## src/rtl/fetch_pkg.sv

```systemverilog
// rtl/fetch_pkg.sv - shared constants and state type for the instruction fetch stage
package fetch_pkg;

  localparam logic [31:0] NOP_INSTR        = 32'h0000_0013;
  localparam logic [31:0] EBREAK_INSTR     = 32'h0010_0073;
  localparam logic [31:0] ZERO_INSTR       = 32'h0000_0000;
  localparam logic [31:0] DEFAULT_RESET_PC = 32'h0000_0000;

  typedef enum logic {
    FS_RUN  = 1'b0,
    FS_HALT = 1'b1
  } fetch_state_e;

  // Words that stop fetch once they have been handed to decode.
  function automatic logic is_halt_word(input logic [31:0] w);
    return (w == EBREAK_INSTR) || (w == ZERO_INSTR);
  endfunction

endpackage

```

## src/rtl/fetch_if.sv

```systemverilog
// rtl/fetch_if.sv - fetch stage bus: instr_mem address/data, redirect, IF/ID handshake, status
interface fetch_if;

  logic [31:0] pc_o;
  logic [31:0] instr_i;
  logic        redirect_i;
  logic [31:0] redirect_pc_i;
  logic        id_ready_i;
  logic        id_valid_o;
  logic [31:0] id_pc_o;
  logic [31:0] id_instr_o;
  logic        halted_o;
  logic        fault_o;

  modport master (
    output pc_o,
    input  instr_i,
    input  redirect_i,
    input  redirect_pc_i,
    input  id_ready_i,
    output id_valid_o,
    output id_pc_o,
    output id_instr_o,
    output halted_o,
    output fault_o
  );

  modport slave (
    input  pc_o,
    output instr_i,
    output redirect_i,
    output redirect_pc_i,
    output id_ready_i,
    input  id_valid_o,
    input  id_pc_o,
    input  id_instr_o,
    input  halted_o,
    input  fault_o
  );

endinterface

```

## src/rtl/if_id_reg.sv

```systemverilog
// rtl/if_id_reg.sv - IF/ID pipeline register: pc/instruction payload plus valid bit
module if_id_reg
  import fetch_pkg::*;
(
  input  logic        clk,
  input  logic        rst,
  input  logic        load,
  input  logic        flush,
  input  logic        consume,
  input  logic [31:0] pc_d,
  input  logic [31:0] instr_d,
  output logic        valid,
  output logic [31:0] pc,
  output logic [31:0] instr
);

  // Flush beats load beats consume; the payload only changes on load so a
  // flushed or consumed entry keeps showing its last contents.
  always_ff @(posedge clk) begin
    if (!rst) begin
      valid <= 1'b0;
      pc    <= 32'h0;
      instr <= NOP_INSTR;
    end else if (flush) begin
      valid <= 1'b0;
    end else if (load) begin
      valid <= 1'b1;
      pc    <= pc_d;
      instr <= instr_d;
    end else if (consume) begin
      valid <= 1'b0;
    end
  end

endmodule

```

## src/rtl/fetch_unit.sv

```systemverilog
// rtl/fetch_unit.sv - PC generation, halt/fault FSM and IF/ID hand-off (option: FETCH_ALIGN_CHECK_EN)
module fetch_unit
  import fetch_pkg::*;
#(
  parameter logic [31:0] RESET_PC   = DEFAULT_RESET_PC,
  parameter int          IMEM_BYTES = 2048
) (
  input  logic     clk,
  input  logic     rst,
  fetch_if.master  bus
);

  fetch_state_e state_q, state_n;
  logic [31:0]  pc_q, pc_n;
  logic         fault_q, fault_n;
  logic         ld, fl, cons;
  logic         load_ok;
  logic         out_of_range;
  logic         redirect_misaligned;

  // 33-bit sum so addresses near 2^32 cannot wrap back into range.
  assign out_of_range = ({1'b0, pc_q} + 33'd3) >= 33'(IMEM_BYTES);
  assign load_ok      = (state_q == FS_RUN) && (!bus.id_valid_o || bus.id_ready_i);

`ifdef FETCH_ALIGN_CHECK_EN
  assign redirect_misaligned = (bus.redirect_pc_i[1:0] != 2'b00);
`else
  assign redirect_misaligned = 1'b0;
`endif

  // State, PC and sticky fault registers.
  always_ff @(posedge clk) begin
    if (!rst) begin
      state_q <= FS_RUN;
      pc_q    <= RESET_PC;
      fault_q <= 1'b0;
    end else begin
      state_q <= state_n;
      pc_q    <= pc_n;
      fault_q <= fault_n;
    end
  end

  // Next-state / control decode: redirect first, then load, then plain drain.
  always_comb begin
    state_n = state_q;
    pc_n    = pc_q;
    fault_n = fault_q;
    ld      = 1'b0;
    fl      = 1'b0;
    cons    = 1'b0;
    if (bus.redirect_i) begin
      fl = 1'b1;
      if (redirect_misaligned) begin
        fault_n = 1'b1;
        state_n = FS_HALT;
      end else begin
        pc_n    = bus.redirect_pc_i & ~32'h3;
        state_n = FS_RUN;
      end
    end else if (load_ok) begin
      if (out_of_range) begin
        // Word is dropped; an entry accepted this cycle still drains.
        fault_n = 1'b1;
        state_n = FS_HALT;
        cons    = 1'b1;
      end else begin
        ld = 1'b1;
        if (is_halt_word(bus.instr_i)) begin
          state_n = FS_HALT;
        end else begin
          pc_n = pc_q + 32'd4;
        end
      end
    end else if (bus.id_valid_o && bus.id_ready_i) begin
      cons = 1'b1;
    end
  end

  if_id_reg u_if_id (
    .clk     (clk),
    .rst     (rst),
    .load    (ld),
    .flush   (fl),
    .consume (cons),
    .pc_d    (pc_q),
    .instr_d (bus.instr_i),
    .valid   (bus.id_valid_o),
    .pc      (bus.id_pc_o),
    .instr   (bus.id_instr_o)
  );

  assign bus.pc_o     = pc_q;
  assign bus.halted_o = (state_q == FS_HALT);
  assign bus.fault_o  = fault_q;

endmodule

```

## src/flat_wrapper.sv

```systemverilog
// flat-port wrapper written by rule: the top's interface ports become plain ports
module fetch_unit_flat import fetch_pkg::*;
#(
  parameter logic [31:0] RESET_PC   = DEFAULT_RESET_PC,
  parameter int          IMEM_BYTES = 2048
)
  (clk, rst, bus_pc_o, bus_instr_i, bus_redirect_i, bus_redirect_pc_i, bus_id_ready_i, bus_id_valid_o, bus_id_pc_o, bus_id_instr_o, bus_halted_o, bus_fault_o);
  fetch_if bus_i ();
  input  logic clk;
  input  logic rst;
  output wire logic [$bits(bus_i.pc_o)-1:0] bus_pc_o;
  input wire logic [$bits(bus_i.instr_i)-1:0] bus_instr_i;
  input wire logic [$bits(bus_i.redirect_i)-1:0] bus_redirect_i;
  input wire logic [$bits(bus_i.redirect_pc_i)-1:0] bus_redirect_pc_i;
  input wire logic [$bits(bus_i.id_ready_i)-1:0] bus_id_ready_i;
  output wire logic [$bits(bus_i.id_valid_o)-1:0] bus_id_valid_o;
  output wire logic [$bits(bus_i.id_pc_o)-1:0] bus_id_pc_o;
  output wire logic [$bits(bus_i.id_instr_o)-1:0] bus_id_instr_o;
  output wire logic [$bits(bus_i.halted_o)-1:0] bus_halted_o;
  output wire logic [$bits(bus_i.fault_o)-1:0] bus_fault_o;
  assign bus_pc_o = bus_i.pc_o;
  assign bus_i.instr_i = bus_instr_i;
  assign bus_i.redirect_i = bus_redirect_i;
  assign bus_i.redirect_pc_i = bus_redirect_pc_i;
  assign bus_i.id_ready_i = bus_id_ready_i;
  assign bus_id_valid_o = bus_i.id_valid_o;
  assign bus_id_pc_o = bus_i.id_pc_o;
  assign bus_id_instr_o = bus_i.id_instr_o;
  assign bus_halted_o = bus_i.halted_o;
  assign bus_fault_o = bus_i.fault_o;
  fetch_unit #(.RESET_PC(RESET_PC), .IMEM_BYTES(IMEM_BYTES)) u_core (.clk(clk), .rst(rst), .bus(bus_i));
endmodule
```

## config.mk

```make
export PLATFORM = asap7
export DESIGN_NAME = fetch_unit_flat
export DESIGN_NICKNAME = d
export VERILOG_FILES = /design/src/rtl/fetch_pkg.sv /design/src/rtl/fetch_if.sv /design/src/rtl/if_id_reg.sv /design/src/rtl/fetch_unit.sv /design/src/flat_wrapper.sv
export SDC_FILE = /design/constraint.sdc
export NUM_CORES = 1
export LEC_CHECK = 0
export BUFFER_PORTS_ARGS = -buffer_cell BUFx3_ASAP7_75t_R
export CORE_MARGIN = 0.75
export CORE_UTILIZATION = 54
export CORNER = WC
export CTS_CLUSTER_DIAMETER = 15
export DETAILED_ROUTE_END_ITERATION = 16
export PLACE_DENSITY = 0.84
export SLEW_MARGIN = 20
export SYNTH_ARGS = -nofsm -noshare
export SYNTH_HDL_FRONTEND = slang
export SYNTH_SLANG_ARGS = --single-unit
```

## constraint.sdc

```tcl
# times in ps, capacitances in fF
create_clock -name clk -period 963 [get_ports clk]
set_input_delay 144.45 -clock clk [delete_from_list [all_inputs] [get_ports clk]]
set_output_delay 144.45 -clock clk [all_outputs]
set_load 2 [all_outputs]
```

Yosys cells after proc, flatten, opt, wreduce, memory -nomap -nowiden
Index checks and enable logic that the tools add are counted.
Word-level totals
  bits in registers: 99
  output and inout bits: 99
  word-level logic and storage cells: 50
Operators by class
  add/subtract/negate cells: 2
  order comparisons: 1
  eq/ne operators: 3
  mux-type cells: 19
  bitwise operators: 4
  reductions and logical operators: 15
Operators with widths (number)
  32-bit 2-to-1 mux: 4
  32-bit by 2-bit adder with 33-bit output (second input constant): 1
  33-bit by 12-bit greater-or-equal comparator with 1-bit output (second input constant): 1
  32-bit by 3-bit adder with 32-bit output (second input constant): 1
  32-bit by 21-bit equality test with 1-bit output (second input constant): 1
  32-bit zero test: 1
  1-bit 2-to-1 mux: 15
  3-bit AND reduction: 2
  2-bit nonzero test: 3
  2-bit != test (second input constant): 2
  1-bit inverter: 4
  2-bit AND reduction: 2
  2-bit OR reduction: 2
  1-bit logical AND: 2
  1-bit logical OR: 2
  1-bit zero test: 1

Logic depth before layout (Yosys ltp)
  word-level depth: 7
  gate-level depth with buffers: 7
  mapped depth without buffers: 5

Cells and area by module
Synthesis repeated with hierarchy kept, for this count alone.
Unflattened totals
  cell total of the unflattened synthesis: 606
  area total of the unflattened synthesis: 75.204 um^2
Modules (own cells, without submodules)
  if_id_reg: times used 1, cells each 354, area each 46.452 um^2, seq. area each 18.954 um^2
  fetch_unit: times used 1, cells each 252, area each 28.752 um^2, seq. area each 9.331 um^2

Least setup slack after synthesis
OpenSTA, ideal clock, no wires.
  path kind: input -> register
  start point: input port bus_instr_i[7]
  end point: register u_core.pc_q[23] (netlist: u_core.bus.pc_o[23])
  arrival time: 472.1 ps
  setup slack: 463.3 ps
  cell stages on the path: 7
  path buffers: 2
  path through: OR4x1 OR4x1 AOI211x1 BUFx2 OA21x2 AO32x1 BUFx2
Between the ends
  word-level cells in the longest chain between the ends: 4
  elaborated cells on any way between the ends: 5
RTL lines
  from (decl): line flat_wrapper.sv:12  | input wire logic [$bits(bus_i.instr_i)-1:0] bus_instr_i;
  32-bit by 21-bit equality test with 1-bit output / 32-bit zero test (equally long branches): line fetch_pkg.sv:16  | return (w == EBREAK_INSTR) || (w == ZERO_INSTR);
  1-bit logical OR *: line fetch_pkg.sv:16
  2-bit != test (no source line) *
  3-bit AND reduction (no source line) *
  to (signal assigned): line fetch_unit.sv:39  | pc_q <= pc_n;
  to (decl): line fetch_unit.sv:14  | logic [31:0] pc_q, pc_n;
Mark *: on every way between the ends. The rest lies on a longest branch, timed or not.
A chain may end at the register's enable or synchronous reset.

Final worst setup path
  start point: register u_core.pc_q[19] (netlist: u_core.bus.pc_o[19])
  end point: register u_core.pc_q[11] (netlist: u_core.bus.pc_o[11])
Between the ends
  word-level cells in the longest chain between the ends: 4
RTL lines
  32-bit by 2-bit adder with 33-bit output: line fetch_unit.sv:22  | assign out_of_range = ({1'b0, pc_q} + 33'd3) >= 33'(IMEM_BYTES);
  33-bit by 12-bit greater-or-equal comparator with 1-bit output: line fetch_unit.sv:22
  2-bit != test (no source line)
  3-bit AND reduction (no source line)
No other way between the ends.

==> impl_metrics.yaml <==
clocking:
  cts-htree-levels: 3
  clk_pin_slew_ps: 43
  clk_latency_ps: 98
  holdBufCountCts: 0
  postCtsSetupBuffers: 0
  cts_tree: "built"
  cts_resized: 0
  cts_buffers: 9
  clkSinkCount: 95
  clk_path_buf_depth: 2
  clockRootBuffer: "BUFx4"
run_status:
  status: "complete, no violations"
critical_path:
  critPathKind: "flip-flop to flip-flop"
  end_kind: "flip-flop"
  cp_slowest_cell: "BUFx2"
  crit_required_ps: 1038
  r2r_slack_ps: 368
  path_common_cell: "AND4x1"
  crit_path_max_fanout: 41
  path_cells: "AND4x1 -> AND4x1 -> BUFx2 -> AND3x1 -> AND2x2 -> OA211x2"
  startpoint_type: "flip-flop"
  max_stage_delay_ps: 114
  cp.arrival_ps: 670
drt:
  firstDrtPassIters: 4
  drt_iter0_markers: 146
  drt-vias-per-instance: 6.83
  drc: 0
  wl_per_cell_um: 1.87
  ant_nets: 0
  wl_um: 1330
  vias: 4846
pwr:
  peakVddDrop_mv: 1.59
  pwr-share-comb_pct: 14.7
  p_seq_share_pct: 55.7
  switching_power_mw: 0.0455
  clock_power_share_pct: 29.6
  total_power_mw: 0.173
  power_density_mw_per_mm2: 2220
  leakage_nw: 1110
  switching_share_pct: 26.3
  p_int_mw: 0.126
die:
  rows: 40
  core_area_um2: 118
  die-area_um2: 156
  start_util_pct: 55.1
  io_pins: 167
  dieHeight_um: 12.5
  die_w_um: 12.5
sta:
  fin_ws_ps: 368
  rsz0062_at_grt: "false"
  tns_ps: 0
  finalSetupViolCount: 0
  skew_ps: 7.23
  fin_crit_sh_pct: 61.7
  hold_viol: 0
  tightest_slew_ps: 238
  slew_violations: 0
  finalCriticalPeriod_ps: 595
  relSlewSlack_pct: 25.6
  fmax_mhz: 1680
job:
  maxCapViolCount: 0
cells_and_area:
  final_layout_size_suffix_gt1_share_pct: 44.4
  layout.nets: 693
  final_util_pct: 65.8
  instances_no_fill: 710
  area_growth_syn_to_layout_pct: 19.4
  antenna_cells: 0
synthesis:
  syn_area_per_cell_um2: 0.123
  ys_seq_area_share_pct: 42.5
  yosys.cell_types.count: 29
  syn_area_um2: 65.2
  netlist_instances: 531
  ys_ff_latch: 95
  yosys_warnings: 1
place:
  place_ws_ps: 288
  numPlacedInstances: 694
  dp_hpwl_um: 1000
  port_buffers: 160
  globalplace.congestion: 0.558
global_routing:
  grt_use_total_pct: 10.6
  grt_pass1_wl_um: 2120
  overflow: 0
  grt_max_degree: 63
  grt_pass1_vias: 4660
hold_path:
  hold_path.class: "primary input to flip-flop"
power by group through the flow:
stage	Sequential [mW]	Clock [mW]	Combinational (mW)
after floorplan	0.0997	0	0.0164
after global placement	0.100	0	0.0247
after detailed placement	0.100	0	0.0254
after CTS	0.0961	0.0515	0.0255
after global routing	0.0963	0.0543	0.0266
final	0.0961	0.0512	0.0254
worst paths after layout:
kind                    startpoint               endpoint  depth (start not counted)
max            u_core.bus.pc_o[19]    u_core.bus.pc_o[11]                          6
min reg2reg  u_core.u_if_id.pc[16]  u_core.u_if_id.pc[16]                          2
min          bus_redirect_pc_i[23]    u_core.bus.pc_o[23]                          2
max reg2reg    u_core.bus.pc_o[19]    u_core.bus.pc_o[11]                          6
state kept, by name, indices dropped and copies added, names as in the netlist:
register / count
u_core.bus.pc_o: 30
u_core.u_if_id.instr: 32
u_core.u_if_id.pc: 30
u_core.u_if_id.valid: 1
u_core.bus.fault_o: 1
u_core.bus.halted_o: 1
layer usage:
metal | global-route usage, % | wire (um)
M4 | 5.48 | 190
M2 | 23.4 | 480
M5 | 4.28 | 64
M6 | 0 | 0
M3 | 19.1 | 593
M7 | 0 | 0
metrics by stage:
stage | hold WS, ps | cell area, um2
after detailed placement | 88.0 | 76.1
final | 75.7 | 77.9
after CTS | 73.9 | 77.9
after floorplan | 88.8 | 65.4
after global placement | 88.1 | 75.7
after global routing | 69.5 | 77.9
cell families after synthesis:
logic type      synth area share (%)
compound gates                  24.3
xor+xnor                       0.514
buf+inv                         16.6
flops                           42.5
other cells                   0.0671
simple gates                    16.1
worst max-delay path, delay by kind of cell (launching register included):
family / cells / cell delay, ps
AOI/OAI and AO/OA: 1 / 60
buffers and inverters: 1 / 114
and+or+nand+nor: 4 / 292
DFF: 1 / 100
Yosys cell counts (all sizes together):
library cell  count  share of area, %
OR3               5              0.67
OR5               4              0.72
OR4              13               2.0
AND2             20               2.7
OA221            11               3.9
XNOR2             2              0.51
AND5              1              0.18
DFFHQN           95                42
OA211            44               7.9
AO32              7               1.3
AO21             46               6.2
AOI21             2              0.36
NAND2            23               3.1
OAI21             5              0.89
AND4             10               1.6
AO211             4               1.4
OA21             12               1.9
NAND3             2              0.49
AOI211            1              0.27
AO221             1              0.22
BUF              87               9.9
INV             100               6.7
AND3             28               3.8
OR2               4              0.54
NOR2              3              0.40
TIELO             1             0.067
cells in the final DEF, fill, tap and decap left out, types with 3 or more instances in the layout:
cell type and instances:
OR4x1 13, NOR2x1 3, AO32x1 7, OR5x1 4, NAND2x1 23, OA211x2 44
AND2x2 20, OA221x2 11, BUFx3 161, DFFHQNx1 95, OAI21x1 5, BUFx4 9
BUFx10 3, TIELOx1 4, AO21x1 46, BUFx2 4, OR3x1 5, OA21x2 12
AND4x1 10, OR2x2 4, INVx3 4, INVx1 99, AO211x2 4, AND3x1 28
cell type report:
| cell class | instances | area [um2] |
|---|---|---|
| tie | 4 | 0.175 |
| sequential | 95 | 27.7 |
| timing repair buffer | 167 | 14.8 |
| multi-input combinational | 248 | 26.7 |
| clock buffer | 10 | 1.12 |
| fill | 633 | 40.5 |
| clock inverter | 6 | 0.714 |
| inverter | 100 | 4.39 |
| tap | 80 | 2.33 |
Power figures use the tool's default switching activity.
